[config.mk]
export PLATFORM = ihp-sg13g2
export DESIGN_NAME = uart_rx_cfg
export DESIGN_NICKNAME = d
export VERILOG_FILES = /design/src/rtl/uart_rx_cfg.sv
export SDC_FILE = /design/constraint.sdc
export NUM_CORES = 1
export LEC_CHECK = 0
export BUFFER_PORTS_ARGS = -buffer_cell sg13g2_buf_2
export CORE_UTILIZATION = 44
export CTS_BUF_LIST = sg13g2_buf_4 sg13g2_buf_8
export DETAILED_ROUTE_END_ITERATION = 8
export SYNTH_ARGS = -nofsm -noshare
export SYNTH_HDL_FRONTEND = slang
export SYNTH_SLANG_ARGS = --single-unit
[constraint.sdc]
create_clock -name clk -period 1.7 [get_ports clk]
set_input_delay 0.17 -clock clk [delete_from_list [all_inputs] [get_ports clk]]
set_output_delay 0.17 -clock clk [all_outputs]
set_load 0.005 [all_outputs]
[src/rtl/uart_rx_cfg.sv]
// Configurable oversampling UART receiver: majority-voted bit sampling, optional parity,
// one or two stop bits, frame/parity error flags and line-break detection.
module uart_rx_cfg #(
  parameter int CLOCK_FREQ = 38400000,
  parameter int BAUD_RATE  = 9600,
  parameter int OVERSAMPLE = 16,
  parameter int DATA_BITS  = 8,
  parameter int PARITY     = 0,
  parameter int STOP_BITS  = 1
) (
  input  logic                 clk,
  input  logic                 rst,
  input  logic                 rx,
  input  logic                 soft_reset,
  output logic [DATA_BITS-1:0] data,
  output logic                 valid,
  output logic                 parity_err,
  output logic                 frame_err,
  output logic                 break_det
);

  localparam int DIV = CLOCK_FREQ / (BAUD_RATE * OVERSAMPLE);
  localparam int TW  = (DIV > 1) ? $clog2(DIV) : 1;
  localparam int SW  = $clog2(OVERSAMPLE);

  localparam logic [TW-1:0] TICK_LAST = TW'(DIV - 1);
  localparam logic [SW-1:0] SAMP_A    = SW'(OVERSAMPLE / 2 - 1);
  localparam logic [SW-1:0] SAMP_B    = SW'(OVERSAMPLE / 2);
  localparam logic [SW-1:0] SAMP_C    = SW'(OVERSAMPLE / 2 + 1);
  localparam logic [SW-1:0] SAMP_LAST = SW'(OVERSAMPLE - 1);
  localparam logic [3:0]    DATA_LAST = 4'(DATA_BITS - 1);
  localparam logic [3:0]    STOP_LAST = 4'(STOP_BITS - 1);

  typedef enum logic [2:0] {
    ST_IDLE, ST_START, ST_DATA, ST_PARITY, ST_STOP, ST_BREAK_WAIT
  } state_t;

  state_t                 state;
  logic [1:0]             sync;
  logic                   rx_prev;
  logic [TW-1:0]          tick_cnt;
  logic [SW-1:0]          samp_cnt;
  logic [3:0]             bit_idx;
  logic [DATA_BITS-1:0]   shreg;
  logic                   par_bit;
  logic                   samp_a;
  logic                   samp_b;
  logic                   stop_zero_seen;
  logic                   stop_one_seen;

  logic rx_s;
  logic tick;
  logic vote_now;
  logic bit_end;
  logic vote;
  logic par_calc;
  logic frame_is_break;

  assign rx_s     = sync[1];
  assign tick     = (tick_cnt == TICK_LAST);
  assign vote_now = tick && (samp_cnt == SAMP_C);
  assign bit_end  = tick && (samp_cnt == SAMP_LAST);
  assign vote     = (samp_a & samp_b) | (samp_a & rx_s) | (samp_b & rx_s);

  // Odd parity expects payload^bit == 1, even expects 0; par_calc is 1 on a mismatch.
  assign par_calc = (PARITY == 1) ? ~(^shreg ^ par_bit) :
                    (PARITY == 2) ?  (^shreg ^ par_bit) : 1'b0;

  assign frame_is_break = (shreg == '0) && ((PARITY == 0) || !par_bit) &&
                          !stop_one_seen && !vote;

  // Synchroniser idles high so reset never fabricates a falling edge; soft_reset leaves it alone.
  always_ff @(posedge clk or posedge rst) begin
    if (rst) begin
      sync    <= 2'b11;
      rx_prev <= 1'b1;
    end else begin
      sync    <= {sync[0], rx};
      rx_prev <= sync[1];
    end
  end

  // NOTE: all state here is written with non-blocking assignments, so later
  // assignments in the case arms cleanly override the default counter advance.
  always_ff @(posedge clk or posedge rst) begin
    if (rst) begin
      state          <= ST_IDLE;
      tick_cnt       <= '0;
      samp_cnt       <= '0;
      bit_idx        <= '0;
      shreg          <= '0;
      par_bit        <= 1'b0;
      samp_a         <= 1'b1;
      samp_b         <= 1'b1;
      stop_zero_seen <= 1'b0;
      stop_one_seen  <= 1'b0;
      data           <= '0;
      valid          <= 1'b0;
      parity_err     <= 1'b0;
      frame_err      <= 1'b0;
      break_det      <= 1'b0;
    end else if (soft_reset) begin
      state          <= ST_IDLE;
      tick_cnt       <= '0;
      samp_cnt       <= '0;
      bit_idx        <= '0;
      shreg          <= '0;
      par_bit        <= 1'b0;
      stop_zero_seen <= 1'b0;
      stop_one_seen  <= 1'b0;
      data           <= '0;
      valid          <= 1'b0;
      parity_err     <= 1'b0;
      frame_err      <= 1'b0;
      break_det      <= 1'b0;
    end else begin
      valid     <= 1'b0;
      break_det <= 1'b0;

      if (state != ST_IDLE) begin
        tick_cnt <= tick ? '0 : tick_cnt + 1'b1;
        if (tick) samp_cnt <= (samp_cnt == SAMP_LAST) ? '0 : samp_cnt + 1'b1;
        if (tick && samp_cnt == SAMP_A) samp_a <= rx_s;
        if (tick && samp_cnt == SAMP_B) samp_b <= rx_s;
      end

      case (state)
        ST_IDLE: begin
          if (rx_prev && !rx_s) begin
            state          <= ST_START;
            tick_cnt       <= '0;
            samp_cnt       <= '0;
            bit_idx        <= '0;
            stop_zero_seen <= 1'b0;
            stop_one_seen  <= 1'b0;
          end
        end

        ST_START: begin
          if (vote_now && vote) state <= ST_IDLE;
          else if (bit_end)     state <= ST_DATA;
        end

        ST_DATA: begin
          if (vote_now) shreg <= {vote, shreg[DATA_BITS-1:1]};
          if (bit_end) begin
            if (bit_idx == DATA_LAST) begin
              bit_idx <= '0;
              state   <= (PARITY != 0) ? ST_PARITY : ST_STOP;
            end else begin
              bit_idx <= bit_idx + 1'b1;
            end
          end
        end

        ST_PARITY: begin
          if (vote_now) par_bit <= vote;
          if (bit_end)  state   <= ST_STOP;
        end

        ST_STOP: begin
          if (vote_now && bit_idx == STOP_LAST) begin
            if (frame_is_break) begin
              break_det <= 1'b1;
              state     <= ST_BREAK_WAIT;
              tick_cnt  <= '0;
              samp_cnt  <= '0;
            end else begin
              valid      <= 1'b1;
              data       <= shreg;
              parity_err <= par_calc;
              frame_err  <= stop_zero_seen | !vote;
              state      <= ST_IDLE;
            end
          end else begin
            if (vote_now) begin
              stop_zero_seen <= stop_zero_seen | !vote;
              stop_one_seen  <= stop_one_seen  |  vote;
            end
            if (bit_end) bit_idx <= bit_idx + 1'b1;
          end
        end

        ST_BREAK_WAIT: begin
          // Any low sample restarts the one-bit high-time measurement.
          if (!rx_s) begin
            tick_cnt <= '0;
            samp_cnt <= '0;
          end else if (bit_end) begin
            state <= ST_IDLE;
          end
        end

        default: state <= ST_IDLE;
      endcase
    end
  end

endmodule
=== After elaboration in Yosys (flattened, before gate mapping) ===
Index checks and enable logic that the tools add are counted.
Widths: inputs -> output; s select.

* Bits in registers: 46
* Bits of input ports: 4
* Output and inout port bits: 12
* Logic and storage cells: 147

* Add/sub/neg operators: 3
* Equal/unequal tests: 23
* Multiplexer cells: 68
* Bitwise gates (word level): 8
* Reductions and logical operators: 29

{| class="wikitable"
|+ Operators with widths
! operator !! number
|-
| $mux 8 || 14
|-
| $mux 4 || 14
|-
| $mux 3 || 11
|-
| $ne 3x3->1 const B || 10
|-
| $pmux 4 s3 || 2
|-
| $pmux 8 s3 || 1
|-
| $mux 1 || 23
|-
| $pmux 3 s6 || 1
|-
| $eq 4x4->1 const B || 3
|-
| $logic_and 1x1->1 || 9
|-
| $reduce_and 3->1 || 3
|-
| $add 4x1->4 const B || 2
|-
| $add 8x1->8 const B || 1
|-
| $eq 4x3->1 const B || 2
|-
| $eq 8x8->1 const B || 1
|-
| $logic_not 8->1 || 1
|-
| $reduce_and 8->1 || 1
|-
| $reduce_bool 2->1 || 4
|-
| $eq 3x2->1 const B || 2
|-
| $eq 3x3->1 const B || 2
|-
| $reduce_bool 3->1 || 2
|-
| $reduce_and 5->1 || 1
|-
| $logic_not 4->1 || 1
|-
| $ne 4x4->1 const B || 1
|-
| 11 further kinds || 19
|}

=== Depth between registers and ports, before layout ===
Gate-level depths: netlist (run 1).

* Depth after elaboration: 9
* Mapped depth: 7
* Depth with buffers taken out: 6

=== Worst setup path before layout (run 1) ===
Ideal clock, no wire load.

* Kind: register -> register
* Start point: reg tick_cnt[1]
* End point: reg state[0]
* Setup time: 122 ps
* Arrival time: 1220 ps
* Data required time: 1578 ps
* Path slack: 358 ps
* Stages on the path, launching flop included: 8
* Buffers on the path: 1
* Period minus slack after synthesis: 1342 ps
* Cells stage by stage: dfrbpq_1 > nand2b_2 > or4_1 > buf_2 > nor3_1 > a221oi_1 > nor3_1 > mux2_1

* Longest elaborated chain between the ends: 6
* Elaborated cells on any way between the ends: 14
* Those cells by class: eq/ne (6); mux (3); reduce/logical (5)

{| class="wikitable"
|+ Ends and longest elaborated chain
! element !! RTL line !! source
|-
| start: declaration || 41 || <nowiki>logic [TW-1:0] tick_cnt;</nowiki>
|-
| start signal: assignment || 121 || <nowiki>tick_cnt <= tick ? '0 : tick_cnt + 1'b1;</nowiki>
|-
| $eq 8x8->1 (*) || 60 || <nowiki>assign tick = (tick_cnt == TICK_LAST);</nowiki>
|-
| $logic_and 1x1->1 || 61 || <nowiki>assign vote_now = tick && (samp_cnt == SAMP_C);</nowiki>
|-
| $logic_and 1x1->1 || 140 || <nowiki>if (vote_now && vote) state <= ST_IDLE;</nowiki>
|-
| $mux 3 || 140 ||
|-
| $pmux 3 s6 || 127 || <nowiki>case (state)</nowiki>
|-
| $mux 3 || 102 || <nowiki>end else if (soft_reset) begin</nowiki>
|-
| end signal: assignment || 149 || <nowiki>state <= (PARITY != 0) ? ST_PARITY : ST_STOP;</nowiki>
|-
| end: declaration || 38 || <nowiki>state_t state;</nowiki>
|}

Mark *: on every way between the ends. The rest lies on a longest branch, timed or not.
A chain may end at the register's enable or synchronous reset.

=== Worst setup path in the final report (run 1) ===
* Start point: reg tick_cnt[1]
* End point: reg state[1]

Same word-level chain as after synthesis.

==> flow_summary.toml, run 1 <==
[run_status]
outcome = "finished, final reports clean"

[place]
dp.cells = 302
dp_hpwl_um = 5320
io_buffers = 14
gp_congestion = 0.468

[sta]
drv_slew = 0
fmax_mhz = 649
finClkSkew_ns = 0.00381
slew_headroom_pct = 87.2
fin_crit_sh_pct = 90.6
hold_viol_final = 0
rsz0062_at_grt = "no"
worst_pin_slew_ns = 0.320
whs_ns = 0.0395
timing.final.crit_period_ns = 1.54
drv_fanout = 0
setup_viol = 0
fin_setup_tns_ns = 0

[grt]
grt_pass1_wl_um = 11700
grt_pass1_vias = 1982
use_metal2_pct = 14.8
grt_overflow = 0
grt_antenna_before_repair = 0
groute.layer.metal3.usage_pct = 8.70
grt_usage_pct = 5.70
grt_busiest_layer = "Metal2"
grt_use_metal4_pct = 0
grt_max_degree = 9

[floorplan]
die-area_um2 = 18400
die_width_um = 136
start_util_pct = 45.2
nWellTaps = 0
fp.coreArea_um2 = 9860
chipHeight_um = 136
rows = 26
io_pins = 16

[route]
initialDrtViolationCount = 160
first_pass_iters = 4
avgViaCountPerCell = 6.30
vias = 1979
drt-total-wl_um = 6970
post-route-drc-count = 0
ant_nets = 0
wl_per_cell_um = 22.2

[worst_setup_path]
cp.required_ns = 1.82
worst-r2r-cell-count = 6
r2r-end = "state[1]"
cp-start-kind = "flip-flop"
crit_type = "flip-flop to flip-flop"
cp.arrival_ns = 1.66
regToRegStartpoint = "tick_cnt[1]"
r2r_setup_slack_ns = 0.16
critPathMaxFanout = 7
endpoint_kind = "flip-flop"

[final_layout]
fin_util_pct = 48.8
multi_input_area_um2 = 2090
final_cell_mix = "dfrbpq_1, nand2_1, nor2_1, buf_1, a21oi_1"
ff_latch_area_um2 = 2200
final_common_cell = "dfrbpq_1"
nets = 317
layout.cells.non_filler = 314
fillers = 594
antennaDiodeCount = 0
drive_gt1_share_pct = 15.3
area_delta_synth_final_pct = 8.02

[synthesis]
synth.lib_cells_used.distinct = 33
syn_inst = 275
synth_area_leader_cell = "dfrbpq_1"
synth_fp_nets = 279
yosysSeqAreaShare_pct = 49.5
synth_top_area_share_pct = 49.5
syn-cell-area_um2 = 4460
syn_area_per_cell_um2 = 16.2
ys_ff_latch = 45
yosys-top-cells-area = "dfrbpq_1, nand2_1, nor2_1"
yosys_warnings = 1

[cts]
cts_buffers = 9
cts_sinks = 45
htreeDepth = 3
clk_pin_slew_worst_paths_ns = 0.04
cts_root_buf = "buf_4"
clockBufferDepth = 2
insertion_delay_ns = 0.23
tritoncts = "done"

[job]
drv_cap = 0

[pwr]
peakVddDrop_v = 0.00359
p_per_area_nw_per_um2 = 464
p_leak_nw = 330
power.total_w = 0.00223

[hold_path]
hold-path-endpoint = "sync[0]"
hp-class = "input port to flip-flop"
holdPathStages = 2
worst_hold_startpoint = "rx"
-- cell usage after synthesis --
| cell | n |
|---|---|
| inv_1 | 12 |
| or2_1 | 3 |
| buf_2 | 1 |
| nor2b_1 | 8 |
| a21oi_2 | 8 |
| nor3_2 | 1 |
| dfrbpq_1 | 45 |
| nor2_1 | 27 |
| nand2b_2 | 1 |
| buf_4 | 1 |
| buf_8 | 1 |
| xor2_1 | 1 |
| nor2_2 | 1 |
| nand3_1 | 8 |
| nand2_2 | 8 |
| nand4_1 | 6 |
| nand2b_1 | 14 |
| nand2_1 | 31 |
| o21ai_1 | 13 |
| xnor2_1 | 9 |
| or3_1 | 4 |
| nor4_1 | 5 |
| buf_1 | 8 |
| tielo | 1 |
| a221oi_1 | 1 |
| mux2_1 | 7 |
| nor3_1 | 14 |
| a21o_1 | 4 |
| or4_1 | 4 |
| a21oi_1 | 19 |
| and3_1 | 2 |
| nor4_2 | 3 |
| and2_1 | 4 |
-- flip-flops by register name, summed over array words and instances (netlist names), 2 cells and up --
| name | count |
|---|---|
| bit_idx | 4 |
| state | 3 |
| shreg | 8 |
| sync | 2 |
| data | 8 |
| tick_cnt | 8 |
| samp_cnt | 4 |
-- kinds of logic after synthesis --
group | after synthesis | share of synthesized area [%]
and+or+nand+nor | 144 | 29.9
AOI/OAI and AO/OA | 45 | 10.6
xor gates and xnor gates | 10 | 3.26
muxes | 7 | 2.85
DFF | 45 | 49.5
other | 1 | 0.163
buffers and inverters | 23 | 3.83
-- area by class of cell --
type	count	area share, %
clock inverters	3	0.339
inverters	12	1.36
repair buffers	38	6.33
multi-input cells	206	43.3
clock buffers	9	2.71
flip-flops and latches	45	45.8
tie cells	1	0.151
-- critical path, cell delays in order (launching register included) --
cell      delay (ns)
dfrbpq_1        0.22
nand2b_2        0.15
or4_1           0.32
nor3_1          0.18
a221oi_1        0.15
nor3_1          0.20
mux2_1          0.21
-- metal layers --
layer / routed length, um / vias to the layer above
Metal1: - / 1048
Metal2: 3720 / 892
Metal3: 3040 / 39
Metal4: 212 / 0
Metal5: 0 / -
-- through the flow --
| stage | setup WS (ns) | area, um^2 |
|---|---|---|
| 2_1_floorplan | 0.358 | 4460 |
| 3_3_place_gp | 0.106 | 4660 |
| 3_5_place_dp | 0.123 | 4660 |
| 4_1_cts | 0.109 | 4800 |
| 5_1_grt | 0.0116 | 4820 |
| 6_report | 0.160 | 4820 |
-- how the worst max path moves through the flow --
| stage | to | slack, ns | startpoint |
|---|---|---|---|
| after CTS | state[1] | 0.11 | bit_idx[0] |
| final | state[1] | 0.16 | tick_cnt[1] |
| after global placement | state[0] | 0.11 | bit_idx[0] |
| after detailed placement | state[1] | 0.12 | bit_idx[0] |
| after global routing | state[1] | 0.01 | tick_cnt[1] |
| after floorplan | state[0] | 0.36 | tick_cnt[1] |
-- where the power goes --
| group | total, W | internal [W] | switching [W] |
|---|---|---|---|
| Sequential | 0.00148 | 0.00147 | 0.0000188 |
| Clock | 0.000430 | 0.000200 | 0.000230 |
| Combinational | 0.000318 | 0.000121 | 0.000197 |
| Total | 0.00223 | 0.00179 | 0.000447 |
-- repair_timing --
item | CTS | global route
hold buffers | 0 | 0
setup buffers | 0 | 0
setup endpoints to repair | 0 | 3
gates resized for setup | 0 | 1
No activity file was read; power rests on OpenSTA's default activity.
==> run 2: changes to the inputs <==
PLACE_DENSITY = 0.74   (was unset)
==> run 2 against run 1 <==
Sequential power hardly changed. Worst setup slack better by 0.035 ns. Critical endpoint is now data[6]. First-iteration DRC count is 52% lower. Fmax is 2.3% higher. Via count is 0.81% lower. Largest cell class unchanged. Critical path depth is 2 higher. Cell count is 0.64% higher. Hold slack better by 0.0047 ns. Largest power group unchanged. Register-to-register slack better by 0.04 ns. Die area stayed put. Global-route usage is 0.16 points lower. Wire length is 1.1% lower.
==> flow_summary.toml, run 2 (synthesized netlist as in run 1, its figures left out) <==
[floorplan]
chipHeight_um = 136
nWellTaps = 0
fp.coreArea_um2 = 9860
io_pins = 16
start_util_pct = 45.2
die_width_um = 136
rows = 26
die-area_um2 = 18400

[route]
drt-total-wl_um = 6890
first_pass_iters = 4
ant_nets = 0
initialDrtViolationCount = 77
wl_per_cell_um = 21.8
post-route-drc-count = 0
vias = 1963
avgViaCountPerCell = 6.21

[sta]
drv_slew = 0
setup_viol = 0
fin_crit_sh_pct = 88.5
finClkSkew_ns = 0.00711
drv_fanout = 0
timing.final.crit_period_ns = 1.51
setup_ws_ns = 0.195
worst_pin_slew_ns = 0.289
slew_headroom_pct = 88.5
hold_viol_final = 0
fin_setup_tns_ns = 0
rsz0062_at_grt = "no"
fmax_mhz = 664

[grt]
grt_overflow = 0
grt_antenna_before_repair = 0
grt_pass1_wl_um = 11400
grt_usage_pct = 5.54
grt_pass1_vias = 2013
grt_max_degree = 9

[pwr]
p_per_area_nw_per_um2 = 462
peakVddDrop_v = 0.00452
power.total_w = 0.00223
p_leak_nw = 329

[worst_setup_path]
endpoint_kind = "flip-flop"
cpPeakStageDelay_ns = 0.23
critPathMaxFanout = 8
cp-start-kind = "flip-flop"
cp_slowest_cell = "dfrbpq_1"
crit_family = "simple AND/OR/NAND/NOR gates"
cp_cell_sequence = "nand3_1, nor4_2, nand3_1, nor4_2, buf_2, buf_2, nand2b_1, a21oi_2"
path_buf_inv = 2
cp.required_ns = 1.81
cp.arrival_ns = 1.61
crit_type = "flip-flop to flip-flop"

[run_status]
outcome = "finished, final reports clean"

[final_layout]
reg.largest.list = "data (8), shreg (8), tick_cnt (8)"
nets = 319
layout.cells.non_filler = 316
antennaDiodeCount = 0
final_cell_mix = "dfrbpq_1, nand2_1, nor2_1, buf_1"
area_delta_synth_final_pct = 8.22
final_common_cell = "dfrbpq_1"
finish.instance_area_um2 = 4820
drive_gt1_share_pct = 15.8

[place]
dp_slack_ns = 0.109
gp_congestion = 0.459
placed_area_um2 = 4660
dp.cells = 303
io_buffers = 14
dp_hpwl_um = 5360

[cts]
clockBufferDepth = 2
cts_root_buf = "buf_4"
cts_buffers = 9
clk_pin_slew_worst_paths_ns = 0.04
insertion_delay_ns = 0.23
cts_sinks = 45
htreeDepth = 3
tritoncts = "done"

[hold_path]
hp-class = "input port to flip-flop"

[job]
drv_cap = 0
## run 2: changes by cell type in the layout (fill, tap and decap cells not counted)
cell / change
buf_1: -1
buf_2: +3
nor4_1: +1
nor4_2: -1
## run 2: path summary, 6_finish.rpt
kind	from	end	slack [ns]	cells past startpoint
max	tick_cnt[5]	data[6]	0.19	8
min	rx	sync[0]	0.04	2
max reg2reg	tick_cnt[5]	data[6]	0.19	8
min reg2reg	sync[0]	sync[1]	0.20	0
max in group asynchronous	rst	tick_cnt[3]	0.97	4
min in group asynchronous	rst	data[4]	0.30	2
## run 2: timing repair
item                       4_1_cts  5_1_grt
gates resized for setup          0        2
hold buffers                     0        0
setup endpoints to repair        0        9
setup buffers                    0        1
## run 2: layout make-up
type / instances / area (um^2)
Sequential cell: 45 / 2200
Tie cell: 1 / 7.26
Inverter: 12 / 65.3
Multi-Input combinational cell: 206 / 2080
Clock inverter: 3 / 16.3
Fill cell: 593 / 5030
Timing Repair Buffer: 40 / 325
Clock buffer: 9 / 131
## run 2: through the flow
step / utilization [%] / hold slack, ns
after floorplan: - / 0.184
after global placement: 47.3 / 0.187
after detailed placement: 47.3 / 0.189
after CTS: 48.8 / 0.0318
after global routing: 48.9 / 0.0195
final: 48.9 / 0.0441
## run 2: report_power, final
| group | total [W] | internal, W | switching [W] |
|---|---|---|---|
| logic | 0.000310 | 0.000121 | 0.000189 |
| clock network | 0.000429 | 0.000200 | 0.000229 |
| registers | 0.00149 | 0.00147 | 0.0000233 |
| total | 0.00223 | 0.00179 | 0.000442 |
## run 2: routing by layer
metal | track usage, % | routed length, um | share of wire (%) | up-vias
Metal1 | - | - | - | 1056
Metal2 | 14.2 | 3680 | 53 | 859
Metal3 | 8.44 | 2930 | 42 | 46
Metal4 | 0.205 | 274 | 4.0 | 2
Metal5 | 0 | 4 | 0.058 | -
==> run 3: changes to the inputs <==
ABC_AREA = 1   (was unset)
PLACE_DENSITY = 0.75   (was 0.74)
==> run 3 against run 2 <==
Clock power is 3% higher. Synthesized cell count is 0.36% higher. Fmax is 12% higher. Power is 1.3% higher. Sequential share of layout area is 3.1 points higher. Worst setup slack better by 0.17 ns. Synthesized area is 6.7% lower. Cell count is 0.63% lower. Wire length is 5.0% lower. Clock-buffer cell count stayed put. Sequential power hardly changed. Final area is 6.4% lower.
==> flow_summary.toml, run 3 <==
[route]
initialDrtViolationCount = 76
avgViaCountPerCell = 5.89
vias = 1851
wl_per_cell_um = 20.8
ant_nets = 0
post-route-drc-count = 0
first_pass_iters = 4
drt-total-wl_um = 6540

[pwr]
peakVddDrop_v = 0.00498
p_leak_nw = 307
p_per_area_nw_per_um2 = 500

[hold_path]
hp-class = "input port to flip-flop"
holdPathStages = 2

[cts]
cts_buffers = 9
cts_sinks = 45
clk_pin_slew_worst_paths_ns = 0.05
htreeDepth = 3
clockBufferDepth = 2
postCtsHoldBufs = 0
cts_root_buf = "buf_4"
insertion_delay_ns = 0.24
cts_setup_buffers = 0
postCtsResizedCells = 0
tritoncts = "done"

[worst_setup_path]
crit_type = "flip-flop to flip-flop"
critPathMaxFanout = 7
cp-start-kind = "flip-flop"
path_buf_inv = 2
endpoint_kind = "flip-flop"
worst-path-stages = 9
cp_common_cell = "nand2_1"
worst-r2r-cell-count = 9
cpPeakStageDelay_ns = 0.20
crit_family = "simple AND/OR/NAND/NOR gates"
cp.required_ns = 1.80
cp.arrival_ns = 1.44
cp_cell_sequence = "inv_1, nand2_1, nand2_1, nor2_1, a21oi_2, nand2_2, buf_1, nand3_1, o21ai_1"
cp_slowest_cell = "dfrbpq_1"

[place]
gp_congestion = 0.471
dp_hpwl_um = 4920
dp.cells = 302
dp_slack_ns = 0.375
io_buffers = 14

[sta]
finClkSkew_ns = 0.0111
fin_crit_sh_pct = 78.8
timing.final.crit_period_ns = 1.34
setup_viol = 0
setup_ws_ns = 0.361
rsz0062_at_grt = "no"
fmax_mhz = 747
fin_setup_tns_ns = 0
drv_fanout = 0
slew_headroom_pct = 90.3
drv_slew = 0
worst_pin_slew_ns = 0.244
hold_viol_final = 0

[grt]
grt_overflow = 0
grt_max_degree = 9
grt_pass1_vias = 1865
grt_usage_pct = 5.54
grt_pass1_wl_um = 10800
grt_antenna_before_repair = 0

[floorplan]
die_width_um = 132
start_util_pct = 45.4
die-area_um2 = 17500
fp.coreArea_um2 = 9160
chipHeight_um = 132
nWellTaps = 0
rows = 25
io_pins = 16

[synthesis]
ys_ff_latch = 45
yosys-top-cells-area = "dfrbpq_1, nand2_1, o21ai_1"
syn_area_per_cell_um2 = 15.1
synth_area_leader_cell = "dfrbpq_1"
synth_flop_cell = "dfrbpq_1"
synth_comb_area_leader = "simple AND/OR/NAND/NOR gates"
synthTopCellsByCount = "nand2_1, dfrbpq_1, nor2_1"
synthMuxAreaShare_pct = 0
yosys_warnings = 1
synth_compound_area_share_pct = 9.60
syn-cell-area_um2 = 4160
synth_fp_nets = 280
synth_top_area_share_pct = 53.0
syn_inst = 276
synth-simple-area-share_pct = 29.3
synth_xor_area_share_pct = 2.79
yosysSeqAreaShare_pct = 53.0
synth.lib_cells_used.distinct = 28
synth.most_common_cell = "nand2_1"

[final_layout]
layout.cells.non_filler = 314
final_cell_mix = "nand2_1, dfrbpq_1, nor2_1, inv_1, o21ai_1"
final_common_cell = "nand2_1"
multi_input_area_um2 = 1730
drive_gt1_share_pct = 15.6
nets = 317
reg.largest.list = "data (8), shreg (8), tick_cnt (8)"
area_delta_synth_final_pct = 8.60
ff_latch_area_um2 = 2200
fin_util_pct = 49.3
antennaDiodeCount = 0
fillers = 545

[run_status]
outcome = "finished, final reports clean"

[job]
drv_cap = 0
[run 3: final timing paths]
check	from	end	slack, ns
setup / recovery	sync[1]	data[5]	0.36
max in group asynchronous	rst	samp_b	0.93
min in group asynchronous	rst	data[6]	0.29
hold / removal	rx	sync[0]	0.04
setup reg to reg	sync[1]	data[5]	0.36
hold reg to reg	sync[0]	sync[1]	0.19
[run 3: worst reg2reg max path, stage delays in order, from the launching register on]
cell and delay [ns]:
dfrbpq_1 0.20, inv_1 0.09, nand2_1 0.06, nand2_1 0.14, nor2_1 0.16, a21oi_2 0.11
nand2_2 0.09, buf_1 0.17, nand3_1 0.12, o21ai_1 0.06
[run 3: metrics by stage]
step	power (W)	hold slack, ns	instance area (um^2)
after floorplan	0.00176	0.184	4160
after global placement	0.00183	0.184	4370
after detailed placement	0.00183	0.186	4370
after CTS	0.00227	0.0277	4520
after global routing	0.00236	0.00340	4520
final	0.00226	0.0351	4520
[run 3: layer usage]
metal | vias to the layer above | wire length, um | GRT usage (%)
Metal2 | 817 | 3460 | 14.0
Metal1 | 1004 | - | -
Metal3 | 30 | 2910 | 8.77
Metal5 | - | 0 | 0
Metal4 | 0 | 176 | 0.0807
[run 3: where the power goes]
| part | switching, W | internal (W) |
|---|---|---|
| clock network | 0.000244 | 0.000200 |
| logic | 0.000202 | 0.0000955 |
| registers | 0.0000279 | 0.00149 |
| total | 0.000474 | 0.00178 |
[run 3: logic make-up after synthesis]
group,count (synthesis)
buffers and inverters,35
XOR/XNOR,8
AND/OR/NAND/NOR,144
other,1
AO/OA/AOI/OAI,43
flip-flops,45
[run 3: layout make-up]
class,count,area share [%]
Clock buffer,9,2.89
Clock inverter,3,0.362
Inverter,30,3.74
Multi-Input combinational cell,195,38.4
Sequential cell,45,48.8
Tie cell,1,0.161
Timing Repair Buffer,31,5.62
